`src/rtl/match_sequencer.sv`:
```
// match_sequencer: quidditch match flow controller (frame tick, match FSM, scores, recenter).
// Optional feature: define MATCH_PAUSE_EN to add pause_button and the PAUSE state.
module match_sequencer #(
  parameter int TICK_DIV        = 833333,
  parameter int KICKOFF_TICKS   = 120,
  parameter int GOAL_HOLD_TICKS = 90,
  parameter int WIN_SCORE       = 7
) (
  input  logic       clk,
  input  logic       rst_n,
  input  logic       start_button,
`ifdef MATCH_PAUSE_EN
  input  logic       pause_button,
`endif
  input  logic       goal_team1,
  input  logic       goal_team2,
  output logic       move_tick,
  output logic       recenter,
  output logic [3:0] team1_score,
  output logic [3:0] team2_score,
  output logic [2:0] game_state,
  output logic [1:0] winner
);
  localparam int DW   = $clog2(TICK_DIV);
  localparam int PMAX = KICKOFF_TICKS > GOAL_HOLD_TICKS ? KICKOFF_TICKS : GOAL_HOLD_TICKS;
  localparam int PW   = $clog2(PMAX + 1);

  typedef enum logic [2:0] {
    S_IDLE  = 3'd0,
    S_KICK  = 3'd1,
    S_PLAY  = 3'd2,
    S_GOAL  = 3'd3,
    S_OVER  = 3'd4,
    S_PAUSE = 3'd5
  } state_t;

  state_t        state, state_next;
  logic [DW-1:0] div_cnt;
  logic [PW-1:0] phase;
  logic [2:0]    start_sync;
  logic          frame_tick, start_press, pause_press;
  logic          goal1, goal2, win1, win2, restart;
  logic          move_d, recenter_d;
  logic [3:0]    score1_d, score2_d;
  logic [1:0]    winner_d;

  assign frame_tick  = div_cnt == DW'(TICK_DIV - 1);
  assign start_press = start_sync[2] & ~start_sync[1];
  assign goal1       = goal_team1 & ~goal_team2;
  assign goal2       = goal_team2 & ~goal_team1;
  assign win1        = team1_score == 4'(WIN_SCORE - 1);
  assign win2        = team2_score == 4'(WIN_SCORE - 1);
  assign restart     = (state == S_IDLE || state == S_OVER) && start_press;
  assign game_state  = state;

  // Free-running frame divider, independent of match state
  always_ff @(posedge clk or negedge rst_n)
    if (!rst_n) div_cnt <= '0;
    else div_cnt <= frame_tick ? '0 : div_cnt + DW'(1);

  // Two-flop synchronizer plus an edge flop; a press is the falling edge of the synced level
  always_ff @(posedge clk or negedge rst_n)
    if (!rst_n) start_sync <= '1;
    else start_sync <= {start_sync[1:0], start_button};

`ifdef MATCH_PAUSE_EN
  logic [2:0] pause_sync;

  // Pause button gets the same synchronizer and press detection as start
  always_ff @(posedge clk or negedge rst_n)
    if (!rst_n) pause_sync <= '1;
    else pause_sync <= {pause_sync[1:0], pause_button};

  assign pause_press = pause_sync[2] & ~pause_sync[1];
`else
  assign pause_press = 1'b0;
`endif

  // Match state register
  always_ff @(posedge clk or negedge rst_n)
    if (!rst_n) state <= S_IDLE;
    else state <= state_next;

  // Next-state logic; a lone goal outranks a pause press in the same cycle
  always_comb begin
    state_next = state;
    case (state)
      S_IDLE, S_OVER: state_next = start_press ? S_KICK : state;
      S_KICK:  state_next = frame_tick && phase == PW'(KICKOFF_TICKS - 1) ? S_PLAY : S_KICK;
      S_PLAY:  state_next = goal1 ? (win1 ? S_OVER : S_GOAL) :
                            goal2 ? (win2 ? S_OVER : S_GOAL) :
                            pause_press ? S_PAUSE : S_PLAY;
      S_GOAL:  state_next = frame_tick && phase == PW'(GOAL_HOLD_TICKS - 1) ? S_KICK : S_GOAL;
      S_PAUSE: state_next = pause_press ? S_PLAY : S_PAUSE;
      default: state_next = S_IDLE;
    endcase
  end

  // Phase counter: frame ticks spent in the current timed state, cleared on every transition
  always_ff @(posedge clk or negedge rst_n)
    if (!rst_n) phase <= '0;
    else phase <= state_next != state ? '0 :
                  frame_tick && (state == S_KICK || state == S_GOAL) ? phase + PW'(1) : phase;

  // Output decode: next values of the registered outputs
  always_comb begin
    move_d     = frame_tick && state == S_PLAY && state_next == S_PLAY;
    recenter_d = state_next == S_KICK && state != S_KICK;
    score1_d   = restart ? 4'd0 : state == S_PLAY && goal1 ? team1_score + 4'd1 : team1_score;
    score2_d   = restart ? 4'd0 : state == S_PLAY && goal2 ? team2_score + 4'd1 : team2_score;
    winner_d   = restart ? 2'd0 :
                 state == S_PLAY && goal1 && win1 ? 2'd1 :
                 state == S_PLAY && goal2 && win2 ? 2'd2 : winner;
  end

  // Output registers
  always_ff @(posedge clk or negedge rst_n)
    if (!rst_n) begin
      move_tick   <= 1'b0;
      recenter    <= 1'b0;
      team1_score <= '0;
      team2_score <= '0;
      winner      <= '0;
    end else begin
      move_tick   <= move_d;
      recenter    <= recenter_d;
      team1_score <= score1_d;
      team2_score <= score2_d;
      winner      <= winner_d;
    end
endmodule

```
`config.mk`:
```
export PLATFORM = asap7
export DESIGN_NAME = match_sequencer
export DESIGN_NICKNAME = d
export VERILOG_FILES = /design/src/rtl/match_sequencer.sv
export SDC_FILE = /design/constraint.sdc
export NUM_CORES = 1
export LEC_CHECK = 0
export BUFFER_PORTS_ARGS = -buffer_cell BUFx2_ASAP7_75t_R
export CELL_PAD_IN_SITES_DETAIL_PLACEMENT = 0
export CELL_PAD_IN_SITES_GLOBAL_PLACEMENT = 1
export CORE_ASPECT_RATIO = 0.7
export CORE_UTILIZATION = 49
export CORNER = TC
export CTS_CLUSTER_SIZE = 24
export DETAILED_ROUTE_END_ITERATION = 16
export PLACE_DENSITY = 0.78
export RECOVER_POWER = 100
export SYNTH_ARGS = -nofsm -noshare
export SYNTH_HDL_FRONTEND = slang
export SYNTH_SLANG_ARGS = --single-unit
```
`constraint.sdc`:
```
# times in ps, capacitances in fF
create_clock -name clk -period 470 [get_ports clk]
set_clock_uncertainty 10 [all_clocks]
set_input_delay 0 -clock clk [delete_from_list [all_inputs] [get_ports clk]]
set_output_delay 0 -clock clk [all_outputs]
set_load 10 [all_outputs]
```
-- Word-level counts from Yosys, hierarchy flattened
Cells that the tools add are included.
- register bits after elaboration: 45
- input bits: 5
- word-level logic and storage cells: 70
- output and inout bits: 15
- $add $sub $neg: 4
- reduce and logical (&&, ||, !) cells: 19
- bitwise gates (word level): 6
- multiplexer cells: 18
- eq/ne operators: 14
- operators by type and width (cell ; number):
    20-bit by 1-bit adder with 20-bit output (second input constant) ; 1
    20-bit equality test (second input constant) ; 1
    20-bit two-way mux ; 1
    4-bit two-way mux ; 4
    3-bit two-way mux ; 5
    3-bit case mux with 5 select lines ; 1
    7-bit equality test (second input constant) ; 2
    7-bit two-way mux ; 2
    1-bit logical AND ; 11
    2-bit two-way mux ; 5
    3-bit by 2-bit equality test with 1-bit output (second input constant) ; 3
    4-bit by 1-bit adder with 4-bit output (second input constant) ; 2
    4-bit by 3-bit equality test with 1-bit output (second input constant) ; 2
    7-bit by 1-bit adder with 7-bit output (second input constant) ; 1
    3-bit by 1-bit equality test with 1-bit output (second input constant) ; 2
    3-bit equality test (second input constant) ; 2
    2-bit nonzero test ; 3
    1-bit bitwise AND ; 3
    3-bit logical NOT ; 1
    3-bit by 1-bit inequality test with 1-bit output (second input constant) ; 1
    3-bit inequality test ; 1
    1-bit NOT ; 3
    3-bit nonzero test ; 1
    1-bit logical OR ; 2
    2-bit OR reduction ; 1

-- Logic depth before layout (Yosys ltp)
Gate-level depths: netlist (run 1).
- depth in word-level cells: 7
- gate-level depth with buffers: 7

-- Least setup slack after synthesis (run 1)
No wires, ideal clock.
- path kind: flip-flop to flip-flop
- start point: reg div_cnt[0]
- end point: reg div_cnt[15]
- slack: 106.2 ps
- data arrival time: 335.0 ps
- clock period less this slack: 363.8 ps
- setup time: 18.8 ps
- required time: 441.2 ps
- stages on the path, launching flop included: 7
- cells stage by stage: DFFASRHQNx1 -> OR5x1 -> OR4x1 -> OR3x1 -> OR4x1 -> XOR2x2 -> AND2x2
- longest elaborated chain between the ends: 2
- elaborated cells on any way between the ends: 3
- classes of those cells: add/sub: 1; eq/ne: 1; mux: 1
- RTL lines (what ; line ; text):
    start: declaration ; 38 ; logic [DW-1:0] div_cnt;
    start signal: assignment ; 59 ; else div_cnt <= frame_tick ? '0 : div_cnt + DW'(1);
    20-bit by 1-bit adder with 20-bit output or 20-bit equality test (tied branches) ; 59, 47 ;
    20-bit two-way mux (*) ; 59 ;
Mark *: on every way between the ends. The rest lies on a longest branch, timed or not.
A chain may end at the register's enable or synchronous reset.

-- Worst setup path in the final report (run 1)
- start point: reg div_cnt[8]
- end point: reg phase[5]
- longest elaborated chain between the ends: 6
- elaborated cells on any way between the ends: 10
- classes of those cells: eq/ne: 2; mux: 4; reduce/logical: 4
- RTL lines (what ; line ; text):
    20-bit equality test (*) ; 47 ; assign frame_tick = div_cnt == DW'(TICK_DIV - 1);
    1-bit logical AND, on equally long branches ; 89, 93 ;
    2-bit two-way mux, on equally long branches ; 89, 93 ;
    3-bit case mux with 5 select lines ; 87 ; case (state)
    3-bit inequality test ; 102 ; else phase <= state_next != state ? '0 :
    7-bit two-way mux or 2-bit nonzero test (tied branches) ; -- ;
    end signal: assignment ; 102 ;
    end: declaration ; 39 ; logic [PW-1:0] phase;
Marks and branches as above.

==> results_dict.tcl, run 1 <==
set metrics [dict create \
    status "finished, final reports clean" \
    hpwl_um 395 \
    clock-root-buffer "BUFx2" \
    cts_buffers 5 \
    drtAntennaViolNets 0 \
    stdcell_area_um2 39.9 \
    post-place-ws_ps 88.0 \
    start_util_pct 50.3 \
    yosysTopAreaCell "DFFASRHQNx1" \
    power.leakage_nw 29.8 \
    grt_usage_pct 6.86 \
    vdd_drop_max_mv 1.27 \
    cts_max_path_buffers 2 \
    worstReg2RegStart "div_cnt[8]" \
    gp_congestion 0.547 \
    cp-start-kind "flop" \
    synth_area_um2 33.4 \
    die_area_um2 106 \
    yosysWarnings 1 \
    firstDrtPassIters 3 \
    wl_um 562 \
    r2r_cells 7 \
    placed_area_um2 37.9 \
    vias_per_cell 6.43 \
    timing.hold.ws_ps 2.03 \
    crit_type "reg -> reg" \
    vias 2288 \
    synthCells 223 \
    remaining_drc_errors 0 \
    synthArstFlopShare_pct 100 \
    dieWidth_um 11.9 \
    post-route-period-util_pct 83.6 \
    arrival_ps 426 \
    setup_viol 0 \
    cts.sinks 45 \
    worst_slew_pin_slew_ps 184 \
    fmax_mhz 2540 \
    hold_viol 0 \
    grt_max_degree 43 \
    cp_data_required_time_ps 503 \
    netlist.area_leader.share_pct 51.1 \
    first_iter_violations 39 \
    portBuffers 19 \
    post-route-util_pct 60.2 \
    place_inst 332 \
    synth_area_leaders "DFFASRHQNx1 (51%), AND3x1 (6.8%), NAND2x1 (4.7%)" \
    min_to "team1_score[0]" \
    drive_above_1_share_pct 26.8 \
    end_kind "flop" \
    powerDensity_mw_per_mm2 3600 \
    clkTransAtPathRegs_ps 39 \
    maxSlewHeadroom_pct 42.6 \
    core_area_um2 66.3 \
    cts_resized 0 \
    wl_per_cell_um 1.58 \
    yosysUniqueCellTypes 22 \
    hold_class "in -> reg" \
    clk-insertion-delay-late_ps 56 \
    syn2layout_area_growth_pct 19.7 \
    pin_count 20 \
    r2r_setup_slack_ps 77 \
    slew_violations 0 \
    max-cap-violations 0 \
    fin_ws_ps 77.0 \
    r2r-end "phase[5]" \
    worstHoldPathCells 5 \
    syn_area_per_cell_um2 0.150 \
    fp.dieH_um 8.91 \
    hp-start "goal_team2" \
    grt_pass1_wl_um 918 \
    num_rows 25 \
    ys_seq_area_share_pct 51.1 \
    fin_crit_ps 393 \
    p_total_mw 0.144 \
    fin_nets 310 \
    setup_tns_ps 0 \
    ys_ff_latch 45 \
    dominantRegCellSynth "DFFASRHQNx1" \
    grt_pass1_vias 1994 \
    yosysMostFrequentCell "DFFASRHQNx1" \
    rsz0062_at_grt "false" \
    htree_levels 2 \
    yosys-top-cells-count "DFFASRHQNx1 (45), INVx1 (32), AND3x1 (26), NAND2x1 (18), OR3x1 (15)" \
    layoutNonFillerInstCount 356 \
    antennaDiodeCount 0 \
    grt_overflow 0 \
    worst-path-max-fanout 17 \
    cts_tree "done" \
]
registers in the layout (all words and copies together) (netlist names):
signal / cells
move_tick: 1
start_sync: 3
team1_score: 4
winner: 2
div_cnt: 20
phase: 7
game_state: 3
team2_score: 4
recenter: 1
area by class of cell:
class	instances	area, µm²
fill	374	26.4
timing repair buffer	36	2.62
sequential	45	17.1
inverter	32	1.40
clock buffer	8	0.919
tie	45	1.97
tap	50	1.46
multi-input combinational	140	14.5
logic make-up after synthesis:
family	count (synthesis)	share of synthesized area, %
flops	45	51.1
buf+inv	37	5.29
simple gates	105	29.1
xor+xnor	15	7.21
other cells	1	0.131
compound gates	20	7.16
cell usage in the layout (no fill, tap or decap):
| master | n |
|---|---|
| AOI221x1 | 1 |
| AOI21x1 | 1 |
| OR3x1 | 15 |
| XNOR2x2 | 7 |
| BUFx10 | 1 |
| AND2x2 | 11 |
| AND3x1 | 26 |
| OR4x1 | 12 |
| NOR2x1 | 4 |
| OR5x1 | 11 |
| INVx1 | 32 |
| DFFASRHQNx1 | 45 |
| XOR2x2 | 8 |
| OA21x2 | 2 |
| OR2x2 | 6 |
| OA211x2 | 3 |
| AND4x1 | 2 |
| NAND2x1 | 18 |
| BUFx8 | 2 |
| OAI21x1 | 10 |
| OA222x2 | 1 |
| TIEHIx1 | 45 |
| BUFx2 | 41 |
| AO21x1 | 2 |
what timing repair did:
action                    4_1_cts  5_1_grt
hold endpoints to repair       51        0
setup buffers                   0        0
hold buffers                   16        0
worst max-delay path, stage by stage, from the launching register on:
cell and delay [ps]:
DFFASRHQNx1 77, OR3x1 40, OR4x1 40, OR4x1 83, BUFx2 51, OR3x1 38, NAND2x1 13, AND3x1 26
per-layer routing:
layer	part of all wire (%)	wire (µm)	GRT usage [%]
M2	46	257	18.2
M7	0	0	0
M6	0	0	0
M5	2.8	16	2.16
M3	43	242	11.4
M4	8.0	45	2.19
power breakdown:
group | leakage [nW] | switching (mW) | internal, mW
Clock | 1.13 | 0.0352 | 0.0340
Sequential | 6.78 | 0.000148 | 0.0665
Combinational | 21.9 | 0.00595 | 0.00213
Total | 29.8 | 0.0413 | 0.103
worst max path at each step:
stage,cells after the start,from,endpoint
floorplan,6,div_cnt[0],div_cnt[15]
global placement,6,div_cnt[0],div_cnt[15]
detailed placement,6,div_cnt[0],div_cnt[15]
CTS,6,div_cnt[0],div_cnt[15]
global route,7,div_cnt[8],phase[5]
finish,7,div_cnt[8],phase[5]
Power figures use the tool's default switching activity.
==> inputs of run 2 (changes only) <==
--- a/config.mk
+++ b/config.mk
@@ -9,11 +9,11 @@
 export CELL_PAD_IN_SITES_DETAIL_PLACEMENT = 0
 export CELL_PAD_IN_SITES_GLOBAL_PLACEMENT = 1
 export CORE_ASPECT_RATIO = 0.7
-export CORE_UTILIZATION = 49
+export CORE_UTILIZATION = 44
 export CORNER = TC
 export CTS_CLUSTER_SIZE = 24
 export DETAILED_ROUTE_END_ITERATION = 16
-export PLACE_DENSITY = 0.78
+export PLACE_DENSITY = 0.74
 export RECOVER_POWER = 100
 export SYNTH_ARGS = -nofsm -noshare
 export SYNTH_HDL_FRONTEND = slang
==> constraint.sdc (replaced) <==
# times in ps, capacitances in fF
create_clock -name clk -period 360 [get_ports clk]
set_clock_uncertainty 10 [all_clocks]
set_input_delay 0 -clock clk [delete_from_list [all_inputs] [get_ports clk]]
set_output_delay 0 -clock clk [all_outputs]
set_load 10 [all_outputs]
==> run 2 against run 1 <==
Utilization is 3.1 points lower. Sequential share of layout area is 1.7 points lower. Wire length is 5.0% higher. Cell area is 4.1% higher. Final cell count is 7.0% higher. Critical endpoint is now phase[3].
==> results_dict.tcl, run 2 (synthesized netlist as in run 1, its figures left out) <==
set metrics [dict create \
    status "finished, final reports clean" \
    grt_pass1_wl_um 958 \
    crit_slowest_cell "DFFASRHQNx1" \
    crit_type "reg -> reg" \
    regMostFlops "div_cnt" \
    p_clk_share_pct 40.6 \
    die_area_um2 115 \
    start_util_pct 45.9 \
    clkTransAtPathRegs_ps 40 \
    antennaDiodeCount 0 \
    final_common_cell "BUFx2" \
    switching_share_pct 31.9 \
    cts.sinks 45 \
    syn2layout_area_growth_pct 24.6 \
    grt_usage_pct 6.46 \
    powerDensity_mw_per_mm2 3950 \
    route.m4.wl_um 57 \
    gp_congestion 0.533 \
    p_switching_mw 0.0524 \
    grt_overflow 0 \
    grt_max_degree 43 \
    htree_levels 2 \
    max-cap-violations 0 \
    wl_um 590 \
    drive_above_1_share_pct 32.2 \
    top_regs "div_cnt: 20 flops, phase: 7 flops" \
    hold_class "in -> reg" \
    fmax_mhz 2860 \
    max_stage_delay_ps 68 \
    combinationalPowerShare_pct 6.5 \
    worst_slew_pin_slew_ps 192 \
    power.leakage_nw 33.5 \
    nFillCells 415 \
    vias 2390 \
    post-route-period-util_pct 97.2 \
    mostFrequentLayoutCells "BUFx2 (52), DFFASRHQNx1 (45), TIEHIx1 (45)" \
    hold_viol 0 \
    clock-root-buffer "BUFx2" \
    cp_data_required_time_ps 403 \
    path_buf_inv 0 \
    drtAntennaViolNets 0 \
    vdd_drop_max_mv 1.49 \
    setup_viol 0 \
    layoutNonFillerInstCount 381 \
    p_seq_share_pct 53.0 \
    wl_per_cell_um 1.55 \
    cts_max_path_buffers 2 \
    core_area_um2 72.8 \
    remaining_drc_errors 0 \
    vias_per_cell 6.27 \
    fin_nets 333 \
    wl_m3_um 246 \
    cpLargestDelayFamily "simple AND/OR/NAND/NOR gates" \
    portBuffers 19 \
    setup_tns_ps 0 \
    hpwl_um 430 \
    slew_violations 0 \
    cp-start-kind "flop" \
    intPower_mw 0.112 \
    maxSlewHeadroom_pct 40.0 \
    worst-path-max-fanout 14 \
    firstDrtPassIters 4 \
    first_iter_violations 68 \
    pin_count 20 \
    grt_pass1_vias 2085 \
    largest_register_ffs 20 \
    fin_crit_ps 350 \
    end_kind "flop" \
    rsz0062_at_grt "false" \
    arrival_ps 393 \
    cts_buffers 5 \
    place_inst 355 \
    dieWidth_um 12.4 \
    wl_m2_um 270 \
    cts_tree "done" \
    clk-insertion-delay-late_ps 55 \
    num_rows 26 \
    fp.dieH_um 9.29 \
    crit_path_cell_trace "OR3x1 -> OR4x1 -> OR4x2 -> OR5x1 -> OA211x2 -> AND2x2" \
]
==> run 2: final cells by class <==
type,count,area (µm²),share of cell area (%)
sequential,45,17.1,41.0
multi-input combinational,140,14.5,34.9
timing repair buffer,59,4.52,10.9
tie,45,1.97,4.74
tap,52,1.52,3.65
inverter,32,1.40,3.37
clock buffer,8,0.583,1.40
==> run 2: metrics by stage <==
stage / util (%) / area (µm²) / worst slack, ps / hold slack [ps] / total power, mW
after floorplan: - / 35.3 / 3.08 / -36.7 / 0.0941
after global placement: 54.6 / 39.8 / 8.99 / -4.52 / 0.0981
after detailed placement: 54.6 / 39.8 / 4.75 / -4.35 / 0.0982
after CTS: 57.1 / 41.5 / 5.43 / 1.88 / 0.166
after global routing: 57.1 / 41.6 / 5.10 / 2.78 / 0.170
final: 57.1 / 41.6 / 10.1 / 5.20 / 0.164
==> run 2: worst paths after layout <==
path                               startpoint             end  slack (ps)  cells past startpoint
worst min-delay path               goal_team2  team1_score[0]           5                      5
worst max register to register     div_cnt[9]        phase[3]          10                      6
worst min register to register  start_sync[0]   start_sync[1]          38                      1
worst max-delay path               div_cnt[9]        phase[3]          10                      6
min in group asynchronous               rst_n   start_sync[0]          18                      7
max in group asynchronous               rst_n       move_tick         231                      7
==> run 2: tightest hold or removal path: stages <==
cell and delay, ps:
BUFx2 13, BUFx2 19, OR5x1 30, NAND2x1 11, AND3x1 17
==> run 2: power groups by stage <==
stage / clock, mW / sequential [mW] / combinational (mW)
detailed placement: 0 / 0.0904 / 0.00777
floorplan: 0 / 0.0903 / 0.00377
global route: 0.0714 / 0.0870 / 0.0115
global placement: 0 / 0.0904 / 0.00770
finish: 0.0667 / 0.0870 / 0.0106
CTS: 0.0682 / 0.0870 / 0.0105
==> run 2: per-layer routing <==
metal	vias up	global-route usage (%)	share of wire, %
M7	-	0	0
M6	0	0	0
M5	0	1.95	2.7
M4	19	1.87	9.7
M3	131	10.2	42
M2	1315	18.1	46
M1	925	-	-
==> run 2: timing repair <==
item / in CTS / in global routing
setup endpoints to repair: 3 / 2
hold endpoints to repair: 49 / 0
gates cloned: 0 / 0
pin swaps: 0 / 1
resized for setup: 1 / 0
hold buffers: 16 / 0
setup buffers: 0 / 2
==> inputs of run 3 (changes only) <==
--- a/config.mk
+++ b/config.mk
@@ -9,11 +9,12 @@
 export CELL_PAD_IN_SITES_DETAIL_PLACEMENT = 0
 export CELL_PAD_IN_SITES_GLOBAL_PLACEMENT = 1
 export CORE_ASPECT_RATIO = 0.7
-export CORE_UTILIZATION = 44
+export CORE_UTILIZATION = 45
 export CORNER = TC
+export CTS_BUF_LIST = BUFx8_ASAP7_75t_R
 export CTS_CLUSTER_SIZE = 24
 export DETAILED_ROUTE_END_ITERATION = 16
-export PLACE_DENSITY = 0.74
+export PLACE_DENSITY = 0.76
 export RECOVER_POWER = 100
 export SYNTH_ARGS = -nofsm -noshare
 export SYNTH_HDL_FRONTEND = slang
==> run 3 against run 2 <==
First-iteration DRC count down 41%. Sequential share of layout area up 0.28 points. Critical path depth up 1. Final cell count down 2.6%. Fmax about the same. Non-clock buffer count down 10. Critical path type unchanged. Critical endpoint is now phase[6].
==> results_dict.tcl, run 3 (synthesized netlist as in run 1, its figures left out) <==
set metrics [dict create \
    status "finished, final reports clean" \
    max_stage_delay_ps 63 \
    cts_max_path_buffers 2 \
    top_regs "div_cnt: 20 flops, phase: 7 flops" \
    cts.sinks 45 \
    crit_type "reg -> reg" \
    nFillCells 404 \
    remaining_drc_errors 0 \
    clkTransAtPathRegs_ps 16 \
    cp_data_required_time_ps 393 \
    die_area_um2 113 \
    grt_max_degree 26 \
    switching_share_pct 27.9 \
    grt_overflow 0 \
    hpwl_um 427 \
    fp.dieH_um 9.21 \
    firstDrtPassIters 4 \
    r2r_setup_slack_ps 10 \
    cp_common_cell "OR4x1" \
    worst_slew_pin_slew_ps 122 \
    cts_resized 0 \
    end_kind "flop" \
    path_buf_inv 1 \
    vdd_drop_max_mv 1.93 \
    clk-insertion-delay-late_ps 48 \
    arrival_ps 383 \
    gp_congestion 0.534 \
    max-cap-violations 0 \
    antennaDiodeCount 0 \
    cts_buffers 5 \
    wl_um 575 \
    start_util_pct 46.3 \
    intPower_mw 0.139 \
    fmax_mhz 2860 \
    drtAntennaViolNets 0 \
    vias 2277 \
    setup_tns_ps 0 \
    core_area_um2 72.0 \
    worst-path-max-fanout 18 \
    powerDensity_mw_per_mm2 4670 \
    wl_per_cell_um 1.55 \
    crit_path_cell_trace "OR3x1 -> OR4x1 -> OR4x1 -> BUFx6f -> OR5x1 -> OA211x2 -> AND2x2" \
    cpLargestDelayFamily "simple AND/OR/NAND/NOR gates" \
    crit_slowest_cell "DFFASRHQNx1" \
    dieWidth_um 12.3 \
    slew_violations 0 \
    hold_class "in -> async" \
    timing.hold.ws_ps 6.98 \
    portBuffers 19 \
    grt_usage_pct 6.39 \
    grt_pass1_vias 2015 \
    fin_nets 323 \
    post-route-period-util_pct 97.2 \
    clock-root-buffer "BUFx8" \
    p_switching_mw 0.0538 \
    cp-start-kind "flop" \
    cp_num_cells 7 \
    mostFrequentLayoutCells "DFFASRHQNx1 (45), TIEHIx1 (45), INVx1 (35), BUFx2 (35), AND3x1 (26)" \
    drive_above_1_share_pct 28.8 \
    p_clk_share_pct 49.3 \
    grt_pass1_wl_um 941 \
    htree_levels 2 \
    hold_viol 0 \
    syn2layout_area_growth_pct 23.7 \
    regMostFlops "div_cnt" \
    rsz0062_at_grt "false" \
    pin_count 20 \
    power.leakage_nw 33.3 \
    first_iter_violations 40 \
    combinationalPowerShare_pct 5.0 \
    num_rows 26 \
    fin_crit_ps 350 \
    r2r_cells 7 \
    p_seq_share_pct 45.7 \
    vias_per_cell 6.14 \
    largest_register_ffs 20 \
    postCtsSetupBuffers 0 \
    maxSlewHeadroom_pct 61.9 \
    cts_tree "done" \
    setup_viol 0 \
]
## run 3: metrics by stage
step / total power [mW] / setup slack (ps) / utilization [%] / instances / cell area, µm²
2_1_floorplan: 0.0941 / 3.08 / - / 267 / 35.3
3_3_place_gp: 0.0981 / 13.1 / 55.0 / 353 / 39.6
3_5_place_dp: 0.0981 / 12.4 / 55.0 / 353 / 39.6
4_1_cts: 0.195 / 9.45 / 57.4 / 371 / 41.4
5_1_grt: 0.199 / 1.15 / 57.3 / 371 / 41.3
6_report: 0.193 / 9.95 / 57.3 / 371 / 41.3
## run 3: power by group through the flow
stage	registers, mW	clock network [mW]	logic (mW)
2_1_floorplan	0.0903	0	0.00377
3_3_place_gp	0.0904	0	0.00771
3_5_place_dp	0.0904	0	0.00774
4_1_cts	0.0881	0.0970	0.00954
5_1_grt	0.0880	0.101	0.0105
6_report	0.0881	0.0950	0.00964
## run 3: final timing paths
path,endpoint,from
worst max register to register,phase[6],div_cnt[9]
worst min register to register,start_sync[1],start_sync[0]
worst max-delay path,phase[6],div_cnt[9]
max in group asynchronous,div_cnt[7],rst_n
min in group clk,team2_score[0],goal_team1
worst min-delay path,div_cnt[10],rst_n
## run 3: area by class of cell
type	count	area, µm²	area share, %
Timing Repair Buffer	49	3.83	9.29
Inverter	32	1.40	3.39
Tie cell	45	1.97	4.77
Multi-Input combinational cell	140	14.5	35.1
Sequential cell	45	17.1	41.3
Clock buffer	5	0.875	2.12
Clock inverter	3	0.131	0.318
Tap cell	52	1.52	3.67
## run 3: per-layer routing
layer	track usage (%)	wire length, µm	vias up
M1	-	-	905
M2	17.8	280	1247
M3	10.1	241	106
M4	1.92	36	19
M5	2.01	17	0
M6	0	0	0
M7	0	0	-
## run 3: what timing repair did
item / in CTS / in global routing
hold buffers: 10 / 0
setup endpoints to repair: 0 / 1
endpoints found under the hold margin: 45 / 0
## run 3: tightest hold or removal path, stage by stage
cell and delay, ps:
BUFx2 13, BUFx2 16, BUFx2 16, BUFx2 49
